===== src/rtl/guess_pkg.sv =====
// Shared types and constants for the guessing-game input front end.
package guess_pkg;

  typedef enum logic [1:0] {
    S_IDLE = 2'd0,
    S_GEN  = 2'd1,
    S_PLAY = 2'd2
  } state_t;

  // Largest legal secret or guess value.
  localparam int unsigned MAX_DIGIT_DEF = 9;

  // Fibonacci taps for x^8+x^6+x^5+x^4+1 on a left-shifting register.
  localparam logic [7:0] LFSR_TAPS = 8'hB8;

  // Board push-keys pull low when pressed.
  localparam logic KEY_ACTIVE   = 1'b0;
  localparam logic KEY_RELEASED = ~KEY_ACTIVE;

  function automatic logic [7:0] lfsr_next(input logic [7:0] cur);
    return {cur[6:0], ^(cur & LFSR_TAPS)};
  endfunction

endpackage


===== src/rtl/key_debounce.sv =====
// Two-flop synchroniser plus counter debouncer for one active-low push-key.
// key_press pulses for one cycle when the debounced level goes to pressed.
module key_debounce
  import guess_pkg::*;
#(
  parameter int unsigned DEBOUNCE_CYCLES = 500000
) (
  input  logic clk,
  input  logic reset,
  input  logic key_raw,
  output logic key_press
);

  localparam int unsigned CW = (DEBOUNCE_CYCLES > 2) ? $clog2(DEBOUNCE_CYCLES) : 1;
  localparam logic [CW-1:0] LAST = CW'(DEBOUNCE_CYCLES - 1);

  logic          sync1;
  logic          sync2;
  logic          level;
  logic [CW-1:0] cnt;

  // Synchronise, then accept a level change only after it has been stable for LAST+1 cycles.
  always_ff @(posedge clk or negedge reset) begin
    if (!reset) begin
      sync1     <= KEY_RELEASED;
      sync2     <= KEY_RELEASED;
      level     <= KEY_RELEASED;
      cnt       <= '0;
      key_press <= 1'b0;
    end else begin
      sync1     <= key_raw;
      sync2     <= sync1;
      key_press <= 1'b0;
      if (sync2 != level) begin
        if (cnt == LAST) begin
          level     <= sync2;
          cnt       <= '0;
          key_press <= (sync2 == KEY_ACTIVE);
        end else begin
          cnt <= cnt + CW'(1);
        end
      end else begin
        cnt <= '0;
      end
    end
  end

endmodule


===== src/rtl/guess_input_ctrl.sv =====
// Front end for the guessing-game core: debounced keys, synced guess switches,
// LFSR-drawn secret digit and single-cycle strobes toward the core.
module guess_input_ctrl
  import guess_pkg::*;
#(
  parameter int unsigned DEBOUNCE_CYCLES = 500000,
  parameter logic [7:0]  LFSR_SEED       = 8'hA5,
  parameter int unsigned MAX_DIGIT       = MAX_DIGIT_DEF
) (
  input  logic       clk,
  input  logic       reset,
  input  logic [3:0] sw_guess,
  input  logic       key_submit,
  input  logic       key_new,
  output logic [3:0] guess_number,
  output logic [3:0] initial_number,
  output logic       guess_valid,
  output logic       guess_err,
  output logic       new_round,
  output logic       playing
);

  localparam logic [7:0] SEED_EFF = (LFSR_SEED == 8'h00) ? 8'h01 : LFSR_SEED;
  localparam logic [3:0] MAX_D    = 4'(MAX_DIGIT);

  state_t     state;
  logic [7:0] lfsr;
  logic [3:0] sw_s1;
  logic [3:0] sw_s2;
  logic       submit_ev;
  logic       new_ev;

  key_debounce #(.DEBOUNCE_CYCLES(DEBOUNCE_CYCLES)) u_db_submit (
    .clk       (clk),
    .reset     (reset),
    .key_raw   (key_submit),
    .key_press (submit_ev)
  );

  key_debounce #(.DEBOUNCE_CYCLES(DEBOUNCE_CYCLES)) u_db_new (
    .clk       (clk),
    .reset     (reset),
    .key_raw   (key_new),
    .key_press (new_ev)
  );

  // Guess switches are only synchronised; they are sampled at an accepted press.
  always_ff @(posedge clk or negedge reset) begin
    if (!reset) begin
      sw_s1 <= '0;
      sw_s2 <= '0;
    end else begin
      sw_s1 <= sw_guess;
      sw_s2 <= sw_s1;
    end
  end

  // Free-running LFSR; a non-zero seed keeps it off the all-zero lock-up state.
  always_ff @(posedge clk or negedge reset) begin
    if (!reset) begin
      lfsr <= SEED_EFF;
    end else begin
      lfsr <= lfsr_next(lfsr);
    end
  end

  // Round control with registered strobes; a new event outranks a submit event.
  always_ff @(posedge clk or negedge reset) begin
    if (!reset) begin
      state          <= S_IDLE;
      guess_number   <= '0;
      initial_number <= '0;
      guess_valid    <= 1'b0;
      guess_err      <= 1'b0;
      new_round      <= 1'b0;
      playing        <= 1'b0;
    end else begin
      guess_valid <= 1'b0;
      guess_err   <= 1'b0;
      new_round   <= 1'b0;
      case (state)
        S_IDLE: begin
          if (new_ev) begin
            state <= S_GEN;
          end
        end
        S_GEN: begin
          // Reject-sample the low nibble until it is a legal digit.
          if (lfsr[3:0] <= MAX_D) begin
            initial_number <= lfsr[3:0];
            new_round      <= 1'b1;
            playing        <= 1'b1;
            state          <= S_PLAY;
          end
        end
        S_PLAY: begin
          if (new_ev) begin
            state   <= S_GEN;
            playing <= 1'b0;
          end else if (submit_ev) begin
            if (sw_s2 <= MAX_D) begin
              guess_number <= sw_s2;
              guess_valid  <= 1'b1;
            end else begin
              guess_err <= 1'b1;
            end
          end
        end
        default: begin
          state   <= S_IDLE;
          playing <= 1'b0;
        end
      endcase
    end
  end

endmodule


===== config.mk =====
export PLATFORM = ihp-sg13g2
export DESIGN_NAME = guess_input_ctrl
export DESIGN_NICKNAME = d
export VERILOG_FILES = /design/src/rtl/guess_pkg.sv /design/src/rtl/key_debounce.sv /design/src/rtl/guess_input_ctrl.sv
export SDC_FILE = /design/constraint.sdc
export NUM_CORES = 1
export LEC_CHECK = 0
export BUFFER_PORTS_ARGS = -buffer_cell sg13g2_buf_2
export CAP_MARGIN = 20
export CORE_ASPECT_RATIO = 1.25
export CORE_MARGIN = 24
export CORE_UTILIZATION = 60
export CTS_BUF_LIST = sg13g2_buf_8
export CTS_CLUSTER_DIAMETER = 30
export CTS_CLUSTER_SIZE = 7
export DETAILED_ROUTE_END_ITERATION = 6
export GPL_ROUTABILITY_DRIVEN = 1
export GPL_TIMING_DRIVEN = 0
export PLACE_DENSITY = 0.93
export SLEW_MARGIN = 20
export SYNTH_ARGS = -nofsm -noshare
export SYNTH_HDL_FRONTEND = slang
export SYNTH_SLANG_ARGS = --single-unit

===== constraint.sdc =====
create_clock -name clk -period 1.3 [get_ports clk]
set_input_delay 0.065 -clock clk [delete_from_list [all_inputs] [get_ports clk]]
set_output_delay 0.065 -clock clk [all_outputs]
set_load 0.02 [all_outputs]

* Yosys cells after proc, flatten, opt, wreduce, memory -nomap -nowiden *
Index checks and enable logic that the tools add are counted.

word-level totals
  bits in registers = 76
  input bits = 8
  word-level logic and storage cells = 70

operators by class
  add/subtract/negate cells = 2
  $lt $le $gt $ge = 2
  eq/ne operators = 9
  mux-type cells = 24
  bitwise gates (word level) = 4
  reduce and logical (&&, ||, !) cells = 9

operators by type and width
  cell                     count
  $mux W19                 4
  $add A19 B1 Y19 const B  2
  $eq A19 B19 Y1 const B   2
  $mux W1                  16
  $le A4 B4 Y1 const B     2
  $reduce_and A2 Y1        4
  $reduce_xor A8 Y1        1
  $mux W2                  2
  $ne A2 B1 Y1 const B     2
  $not A1 Y1               4
  $pmux W2 S2              1
  $reduce_and A4 Y1        1
  $pmux W1 S3              1
  $reduce_and A3 Y1        1
  $eq A2 B1 Y1 const B     1
  $eq A2 B2 Y1 const B     1
  $logic_not A2 Y1         1
  $ne A1 B1 Y1             2
  $ne A2 B2 Y1 const B     1
  $reduce_or A2 Y1         1

* Depth between registers and ports, before layout *
Gate-level depths: netlist of run 1.

  word-level depth = 5
  depth in mapped cells = 5
  mapped depth without buffers = 4

* Hierarchy *
From an unflattened synthesis of run 1, not the netlist that was laid out.

unflattened totals
  cell total of the unflattened synthesis = 300
  area total of the unflattened synthesis = 6023.7 sq um

modules (own cells, without submodules)
  module            instances  cells each  area an instance (sq um)
  key_debounce      2          112         2059.3
  guess_input_ctrl  1          76          1905.0

* Worst setup path after synthesis of run 1 *
No wires, ideal clock.

  path kind = register -> register
  from = register u_db_submit.cnt[0]
  to = register u_db_submit.cnt[17]
  library setup time = 0.139 ns
  arrival time = 0.984 ns
  required time = 1.161 ns
  path slack = 0.177 ns
  stages on the path, launching flop included = 6
  buffers on the path = 1
  cells stage by stage = dfrbpq_1 > nand4_1 > buf_2 > nor4_2 > mux2_2 > nor4_1

between the ends
  longest elaborated chain between the ends = 3

RTL lines
  element                                                   RTL line                                RTL
  start: declaration                                        key_debounce.sv:20                      logic [CW-1:0] cnt;
  start signal: assignment                                  key_debounce.sv:40                      cnt <= cnt + CW'(1);
  $add A19 B1 Y19 / $eq A19 B19 Y1 (equally long branches)  key_debounce.sv:40, key_debounce.sv:35
  $mux W19 *                                                key_debounce.sv:35                      if (cnt == LAST) begin
  $mux W19 *                                                key_debounce.sv:34                      if (sync2 != level) begin

Every way passes the cells marked *; elsewhere a longest branch is shown, timed or not.
A chain may end at the register's enable or synchronous reset.

* Final worst setup path of run 1 *
  from = register u_db_new.cnt[15]
  to = register u_db_new.level

between the ends
  longest elaborated chain between the ends = 2

RTL lines
  element                             RTL line            RTL
  start: declaration                  key_debounce.sv:20
  start signal: assignment            key_debounce.sv:40
  $eq A19 B19 Y1                      key_debounce.sv:35
  $reduce_and A2 Y1 (no source line)  n/a
  end signal: assignment              key_debounce.sv:36  level <= sync2;
  end: declaration                    key_debounce.sv:19  logic level;

Every way passes these cells.

==> results of run 1 <==
## flip-flops by register name (all words and copies together), names as in the netlist
| signal | cells |
|---|---|
| playing | 1 |
| initial_number | 4 |
| u_db_submit.sync1 | 1 |
| u_db_new.sync2 | 1 |
| u_db_new.cnt | 19 |
| new_round | 1 |
| u_db_submit.key_press | 1 |
| u_db_submit.sync2 | 1 |
| guess_err | 1 |
| guess_number | 4 |
| u_db_new.sync1 | 1 |
| sw_s1 | 4 |
| u_db_submit.level | 1 |
| state | 2 |
| u_db_submit.cnt | 19 |
| lfsr | 8 |
| guess_valid | 1 |
| u_db_new.level | 1 |
| u_db_new.key_press | 1 |
| sw_s2 | 4 |
## per-layer routing
metal | track usage (%) | up-vias | routed length [µm]
Metal4 | 0.205 | 0 | 695
Metal5 | 0 | - | 0
Metal3 | 7.76 | 101 | 3580
Metal1 | - | 1192 | -
Metal2 | 17.9 | 1139 | 5310
## critical path, cell delays in order (launching register included)
cell,delay [ns]
dfrbpq_1,0.24
and3_1,0.20
nand3_1,0.16
nor3_2,0.30
mux2_1,0.23
## layout make-up
type                    count  area, µm²
flip-flops and latches     76       3730
fillers                   329       2520
multi-input cells         181       1980
repair buffers             51        481
clock buffers              17        401
inverters                  25        136
plain buffers               9       76.2
clock inverters             4       21.8
## path summary, 6_finish.rpt
kind / start / end / slack, ns / depth (start not counted)
max: u_db_new.cnt[15] / u_db_new.level / 0.04 / 4
min: u_db_new.sync1 / u_db_new.sync2 / 0.19 / 0
max reg2reg: u_db_new.cnt[15] / u_db_new.level / 0.04 / 4
min reg2reg: u_db_new.sync1 / u_db_new.sync2 / 0.19 / 0
max in group asynchronous: reset / lfsr[3] / 0.45 / 5
min in group asynchronous: reset / u_db_submit.cnt[17] / 0.31 / 3
## stage by stage
| stage | hold WS, ns | TNS [ns] |
|---|---|---|
| floorplan | 0.0972 | 0 |
| global placement | 0.157 | 0 |
| detailed placement | 0.158 | -0.109 |
| CTS | 0.192 | 0 |
| global route | 0.195 | -0.0827 |
| finish | 0.192 | 0 |
## where the power goes
part	total, W	internal, W	switching [W]
combinational	0.0000908	0.0000346	0.0000563
clock	0.00155	0.000959	0.000592
sequential	0.00318	0.00316	0.0000163
total	0.00482	0.00416	0.000664
## cell usage in the layout, fill, tap and decap left out
| cell type | n |
|---|---|
| and3_1 | 3 |
| dfrbpq_1 | 72 |
| nand2_1 | 12 |
| nor2b_1 | 6 |
| and4_1 | 1 |
| nand2_2 | 1 |
| o21ai_1 | 8 |
| xnor2_1 | 28 |
| buf_1 | 26 |
| nand2b_1 | 3 |
| nand3_1 | 9 |
| dlygate4sd3_1 | 6 |
| buf_2 | 25 |
| mux2_1 | 9 |
| nor3_1 | 17 |
| nand4_1 | 11 |
| nor4_1 | 13 |
| nor3_2 | 1 |
| buf_4 | 3 |
| buf_8 | 17 |
| and4_2 | 1 |
| dfrbpq_2 | 4 |
| a21oi_1 | 3 |
| or2_1 | 1 |
| a21o_1 | 2 |
| mux2_2 | 1 |
| or4_2 | 1 |
| inv_1 | 29 |
| nor2_1 | 37 |
| xor2_1 | 7 |
| and3_2 | 1 |
| a22oi_1 | 1 |
| nor4_2 | 4 |
## logic make-up after synthesis
family          synth area share [%]
simple gates                    19.4
flops                           63.1
xor+xnor                        8.61
buf+inv                         3.47
compound gates                  2.31
mux                             3.11
## what timing repair did
action	in CTS	in global routing
endpoints found under the setup margin	3	10
gates cloned	0	0
hold buffers	6	0
resized for setup	0	11
setup buffers	4	3
pin swaps	3	4
endpoints found under the hold margin	6	0
==> flow_metrics.py, run 1 <==
metrics = {
    "outcome": {
        "status": "finished, violations left",
        "violations": "max-fanout violations",
    },
    "run": {
        "maxCapViolations": 0,
    },
    "synthesis": {
        "synth_cell_types": 29,
        "syn_area_um2": 5900,
        "synth_top_area_share_pct": 63.1,
        "synthTopCellsByCount": "76 x dfrbpq_1, 37 x nor2_1, 28 x xnor2_1, 25 x inv_1, 17 x nor3_1",
        "syn_nets": 299,
        "ys_warn_count": 1,
        "seq_area_frac_synth_pct": 63.1,
        "syn-mean-instance-area_um2": 20.3,
        "synth_top_area_cell": "dfrbpq_1",
        "yosysMostFrequentCell": "dfrbpq_1",
        "ys_seq_elements": 76,
        "syn_inst": 291,
        "synthTopCellsByArea": "dfrbpq_1 63%, xnor2_1 6.9%, nor2_1 4.6%",
        "synth_flop_cell": "dfrbpq_1",
    },
    "clock_network": {
        "clock_path_buffers": 2,
        "htreeDepth": 4,
        "cts.clk_slew.worst_paths_ns": 0.03,
        "numCtsBuffers": 17,
        "cts-root-buf": "buf_8",
        "clk_latency_ns": 0.22,
        "clkSinkCount": 76,
        "cts_tree": "done",
    },
    "timing": {
        "fin_crit_ns": 1.26,
        "finalWorstSetupSlack_ns": 0.0412,
        "fin_crit_sh_pct": 96.8,
        "drv_fanout": 1,
        "clock_skew_ns": 0.00277,
        "hold_viol_final": 0,
        "maxSlewHeadroom_pct": 87.8,
        "fmax_ghz": 0.794,
        "tightest_slew_ns": 0.307,
        "finalMaxSlewViolations": 0,
        "final-setup-viol-count": 0,
    },
    "detailed_routing": {
        "drtAntennaViolNets": 0,
        "via_per_inst": 6.70,
        "wl_per_cell_um": 26.4,
        "drc": 0,
        "wl_um": 9580,
        "drt_iter0_drc": 265,
        "vias": 2432,
        "dr.pass1.iters": 4,
    },
    "pwr": {
        "power_w": 0.00482,
        "p_leak_nw": 214,
        "peakVddDrop_v": 0.00358,
        "powerDensity_nw_per_um2": 706,
    },
    "setup_path": {
        "cp_max_fo": 8,
        "critPathCaptureType": "flip-flop",
        "crit_arrival_ns": 1.36,
        "path_class": "reg2reg",
        "required_ns": 1.40,
        "start_kind": "flip-flop",
    },
    "placement": {
        "portBuffers": 19,
        "dpl_cell_area_um2": 6210,
        "place_inst": 329,
        "dpl_worst_slack_ns": -0.0662,
        "dp_hpwl_um": 5930,
        "gp_routability_congestion": 0.458,
    },
    "grt": {
        "grt-ovfl-total": 0,
        "grt_pass1_vias": 2309,
        "antenna_found_initial": 0,
        "grt_use_total_pct": 6.22,
        "grt_max_degree": 17,
        "grt_pass1_wl_um": 15100,
    },
    "die": {
        "fp.coreArea_um2": 9350,
        "num_rows": 28,
        "taps": 0,
        "io_pins": 20,
        "die-area_um2": 21700,
        "fp.dieH_um": 159,
        "start_util_pct": 63.1,
        "die_w_um": 137,
    },
    "finish": {
        "finalInstanceArea_um2": 6830,
        "fin_cells": 363,
        "diodes": 0,
        "final_core_util_pct": 73.1,
        "area_delta_synth_final_pct": 15.7,
        "nets": 369,
        "drive_gt1_share_pct": 16.3,
    },
    "worst_hold_path": {
        "worstHoldPathType": "reg2reg",
    },
}
(Power assumes the default switching activity.)
==> run 2, diff against run 1 <==
- BUFFER_PORTS_ARGS: -buffer_cell sg13g2_buf_2 -> -buffer_cell sg13g2_buf_4
==> run 2 against run 1 <==
The run still ends with max-fanout violations unresolved. Non-clock buffer count rose by 3. Sequential power barely moved. Hold slack got worse by 0.022 ns. Critical path type unchanged.
==> flow_metrics.py, run 2 (synthesis gave the netlist of run 1 again) <==
metrics = {
    "outcome": {
        "status": "finished, violations left",
        "violations": "max-fanout violations",
    },
    "finish": {
        "final_cell_mix": "69 x dfrbpq_1, 37 x nor2_1, 31 x buf_1",
        "area_delta_synth_final_pct": 17.8,
        "top_regs": "u_db_new.cnt: 19 flops, u_db_submit.cnt: 19 flops, lfsr: 8 flops",
        "final_common_cell": "dfrbpq_1",
        "drive_gt1_share_pct": 16.4,
        "diodes": 0,
        "nets": 372,
        "final_core_util_pct": 74.4,
    },
    "setup_path": {
        "critPathCaptureType": "flip-flop",
        "path_class": "reg2reg",
        "reg2reg_slack_ns": 0.04,
        "r2r-start": "u_db_submit.cnt[4]",
        "required_ns": 1.38,
        "start_kind": "flip-flop",
        "cp_max_fo": 8,
        "startpoint": "u_db_submit.cnt[4]",
        "crit_arrival_ns": 1.34,
    },
    "grt": {
        "grt_pass1_wl_um": 16600,
        "grt_use_total_pct": 6.86,
        "grt-ovfl-total": 0,
        "grt_max_degree": 17,
        "grt_pass1_vias": 2442,
        "antenna_found_initial": 0,
    },
    "detailed_routing": {
        "wl_um": 10300,
        "vias": 2460,
        "dr.pass1.iters": 4,
        "drc": 0,
        "drtAntennaViolNets": 0,
        "drt_iter0_drc": 262,
        "wl_per_cell_um": 28.2,
        "via_per_inst": 6.72,
    },
    "clock_network": {
        "clock_path_buffers": 2,
        "cts_tree": "done",
        "clk_latency_ns": 0.22,
        "clkSinkCount": 76,
        "numCtsBuffers": 17,
        "cts-root-buf": "buf_8",
        "cts.clk_slew.worst_paths_ns": 0.03,
        "htreeDepth": 4,
    },
    "die": {
        "io_pins": 20,
        "num_rows": 28,
        "taps": 0,
        "die_w_um": 137,
        "die-area_um2": 21700,
        "fp.coreArea_um2": 9350,
        "fp.dieH_um": 159,
        "start_util_pct": 63.1,
    },
    "placement": {
        "dp_hpwl_um": 6210,
        "portBuffers": 19,
        "gp_routability_congestion": 0.458,
    },
    "pwr": {
        "power_w": 0.00483,
        "powerDensity_nw_per_um2": 695,
        "p_leak_nw": 210,
        "peakVddDrop_v": 0.00343,
    },
    "timing": {
        "maxSlewHeadroom_pct": 88.8,
        "fin_crit_ns": 1.26,
        "tightest_slew_ns": 0.280,
        "tns_ns": 0,
        "fin_crit_sh_pct": 96.9,
        "finalMaxSlewViolations": 0,
        "fin_hold_ws_ns": 0.170,
        "drv_fanout": 1,
        "hold_viol_final": 0,
        "final-setup-viol-count": 0,
        "fmax_ghz": 0.793,
        "clock_skew_ns": 0.00455,
    },
    "run": {
        "maxCapViolations": 0,
    },
    "worst_hold_path": {
        "worstHoldPathType": "in2async",
    },
}
## run 2: changes by cell type in the layout (fill, tap and decap cells not counted), sizes merged
cell / change
buf: +3
## run 2: cell type report
cell class	count	area (µm²)
plain buffers	9	68.9
clock buffers	17	401
clock inverters	4	21.8
fillers	317	2400
inverters	25	136
multi-input cells	181	1980
flip-flops and latches	76	3740
repair buffers	54	604
## run 2: critical path, stage by stage (launching register included)
cell      delay, ns
dfrbpq_1       0.25
nand3_1        0.14
buf_1          0.19
nor4_2         0.20
mux2_2         0.23
nor4_1         0.12
## run 2: routing by layer
| metal | track usage, % | vias to the layer above | wire length (µm) |
|---|---|---|---|
| Metal1 | - | 1193 | - |
| Metal3 | 8.73 | 124 | 3900 |
| Metal4 | 0.328 | 2 | 757 |
| Metal5 | 0 | - | 3 |
| Metal2 | 19.4 | 1141 | 5670 |
## run 2: worst paths after layout
check | end | cells past startpoint
setup reg to reg | u_db_submit.cnt[17] | 5
min in group clk | sw_s2[0] | 0
hold reg to reg | sw_s2[0] | 0
max in group asynchronous | u_db_new.cnt[14] | 4
setup / recovery | u_db_submit.cnt[17] | 5
hold / removal | u_db_submit.cnt[16] | 2
## run 2: stage by stage
step | instances | worst slack [ns] | instance area (µm²)
after floorplan | 291 | 0.177 | 5900
after detailed placement | 328 | -0.0953 | 6310
after global routing | 366 | -0.0710 | 6950
final | 366 | 0.0397 | 6950
after global placement | 310 | 0.0581 | 6180
after CTS | 359 | 0.00262 | 6870
## run 2: report_power, final
part	internal (W)	switching [W]	total (W)
registers	0.00317	0.0000177	0.00318
logic	0.0000387	0.0000591	0.0000978
clock network	0.000959	0.000592	0.00155
total	0.00416	0.000669	0.00483
## run 2: timing repair
action                     in CTS  in global routing
hold endpoints to repair        6                  0
setup buffers                   4                  7
gates resized for setup         5                  7
setup endpoints to repair       5                  8
hold buffers                    6                  0
pin swaps                       2                  4
cloned                          0                  0
==> run 3, diff against run 2 <==
- BUFFER_PORTS_ARGS: -buffer_cell sg13g2_buf_4 -> default
- CORE_UTILIZATION: 60 -> 62
- DONT_BUFFER_PORTS: default -> 1
- HOLD_SLACK_MARGIN: default -> 0.05
==> run 3 against run 2 <==
The flow finishes with violations (negative hold slack, max-fanout violations, negative setup slack). Combinational power down 51%. Maximum frequency down 3.5%. Register-to-register slack worse by 0.05 ns. Non-clock buffer count down 23. Clock power about the same. Routed wire length up 7.2%. First-iteration DRC count up 2.7%. Hold slack worse by 0.23 ns. Die area down 2.2%. Clock skew up 0.0012 ns. Total power down 0.42%. Critical path type unchanged.
==> flow_metrics.py, run 3 (synthesis gave the netlist of run 1 again) <==
metrics = {
    "outcome": {
        "status": "finished, violations left",
        "violations": "negative hold slack, max-fanout violations, negative setup slack",
    },
    "finish": {
        "fillers": 318,
        "regArea_um2": 3730,
        "diodes": 0,
        "final_common_cell": "dfrbpq_1",
        "nets": 349,
        "final_core_util_pct": 72.7,
        "area_delta_synth_final_pct": 13.3,
        "drive_gt1_share_pct": 14.0,
        "multi_input_area_um2": 2020,
        "final_cell_mix": "71 x dfrbpq_1, 37 x nor2_1, 29 x inv_1",
        "top_regs": "u_db_new.cnt: 19 flops, u_db_submit.cnt: 19 flops, lfsr: 8 flops",
        "finalInstanceArea_um2": 6690,
    },
    "die": {
        "fp.coreArea_um2": 9200,
        "start_util_pct": 64.2,
        "fp.dieH_um": 157,
        "die-area_um2": 21200,
        "taps": 0,
        "io_pins": 20,
        "die_w_um": 135,
        "num_rows": 28,
    },
    "pwr": {
        "intPower_w": 0.00415,
        "p_comb_share_pct": 1.0,
        "swShare_pct": 13.7,
        "p_clk_share_pct": 32.8,
        "p_seq_share_pct": 66.2,
        "p_leak_nw": 212,
        "peakVddDrop_v": 0.00339,
        "powerDensity_nw_per_um2": 720,
        "switchingPower_w": 0.000662,
    },
    "timing": {
        "fin_crit_sh_pct": 100,
        "fin_crit_ns": 1.31,
        "drv_fanout": 1,
        "final-setup-viol-count": 1,
        "tightest_slew_ns": 0.281,
        "fmax_ghz": 0.766,
        "clock_skew_ns": 0.00574,
        "finalMaxSlewViolations": 0,
        "finalWorstSetupSlack_ns": -0.00567,
        "hold_viol_final": 76,
        "fin_hold_ws_ns": -0.0598,
        "maxSlewHeadroom_pct": 88.8,
    },
    "clock_network": {
        "htreeDepth": 4,
        "clk_latency_ns": 0.23,
        "cts.clk_slew.worst_paths_ns": 0.03,
        "cts_tree": "done",
        "cts-root-buf": "buf_8",
        "clkSinkCount": 76,
        "cts_hold_buf": 6,
        "numCtsBuffers": 17,
        "clock_path_buffers": 2,
    },
    "setup_path": {
        "slowest_stage": "dfrbpq_1",
        "required_ns": 1.37,
        "start_kind": "flip-flop",
        "crit_arrival_ns": 1.38,
        "path_class": "reg2reg",
        "cp_max_fo": 8,
        "critPathCaptureType": "flip-flop",
        "slowest_delay_ns": 0.24,
        "r2r_cells": 6,
        "path_cells": "nand3_1 -> buf_1 -> nor4_2 -> buf_2 -> xnor2_1 -> nor3_1",
    },
    "grt": {
        "grt-ovfl-total": 0,
        "grt_pass1_wl_um": 16500,
        "grt_use_total_pct": 7.12,
        "grt_pass1_vias": 2342,
        "antenna_found_initial": 0,
        "grt_max_degree": 77,
    },
    "placement": {
        "gp_routability_congestion": 0.458,
        "dp_hpwl_um": 5400,
        "dpl_worst_slack_ns": -0.0539,
        "dpl_cell_area_um2": 5940,
        "portBuffers": 0,
    },
    "run": {
        "maxCapViolations": 0,
    },
    "detailed_routing": {
        "dr.pass1.iters": 4,
        "via_per_inst": 7.26,
        "drc": 0,
        "wl_um": 11100,
        "drt_iter0_drc": 269,
        "vias": 2491,
        "drtAntennaViolNets": 0,
        "wl_per_cell_um": 32.3,
    },
    "worst_hold_path": {
        "worstHoldPathType": "in2async",
    },
}
-- run 3: cell count changes in the layout (fill, tap and decap cells not counted) --
cell,change
buf_2,+6
dfrbpq_2,-2
buf_1,-10
dfrbpq_1,+2
nor4_2,+3
buf_4,-19
nor4_1,-3
-- run 3: final timing paths --
path | startpoint | to | slack (ns)
min in group clk | u_db_submit.sync1 | u_db_submit.sync2 | 0.19
max | u_db_submit.cnt[5] | u_db_submit.cnt[15] | -0.006
min reg2reg | u_db_submit.sync1 | u_db_submit.sync2 | 0.19
max reg2reg | u_db_submit.cnt[5] | u_db_submit.cnt[15] | -0.006
max in group asynchronous | reset | u_db_new.cnt[11] | 1.32
min | reset | guess_valid | -0.06
-- run 3: area by class of cell --
cell class              instances  area share, %
plain buffers                   9           1.06
clock buffers                  17           6.00
clock inverters                 4          0.326
inverters                      25           2.04
multi-input cells             181           30.1
flip-flops and latches         76           55.8
repair buffers                 31           4.61
-- run 3: power by group through the flow --
stage	clock network, W	registers (W)	logic [W]
6_report	0.00158	0.00318	0.0000484
3_3_place_gp	0	0.00320	0.0000290
3_5_place_dp	0	0.00321	0.0000338
4_1_cts	0.00157	0.00318	0.0000459
5_1_grt	0.00167	0.00318	0.0000533
2_1_floorplan	0	0.00320	0.0000241
-- run 3: per-layer routing --
layer	part of all wire, %	track usage (%)	vias up	routed length [µm]
Metal4	10	0.987	0	1110
Metal5	0	0	-	0
Metal3	34	8.23	137	3800
Metal1	-	-	1147	-
Metal2	56	20.9	1207	6160
-- run 3: timing repair --
item / 4_1_cts / 5_1_grt
setup buffers: 7 / 12
pin swaps: 3 / 7
endpoints found under the setup margin: 3 / 19
resized for setup: 2 / 14
endpoints found under the hold margin: 82 / 76
gates cloned: 0 / 0
-- run 3: stage by stage --
step / instances / power [W] / setup TNS, ns
6_report: 343 / 0.00481 / -0.00567
5_1_grt: 343 / 0.00491 / -0.130
4_1_cts: 331 / 0.00480 / 0
3_5_place_dp: 297 / 0.00324 / -0.0838
3_3_place_gp: 291 / 0.00323 / 0
2_1_floorplan: 291 / 0.00323 / 0
-- run 3: worst max-delay path: cells and delay by family, from the launching register on --
| kind | cells | cell delay (ns) |
|---|---|---|
| buf+inv | 2 | 0.32 |
| flops | 1 | 0.24 |
| xor+xnor | 1 | 0.10 |
| simple gates | 3 | 0.49 |
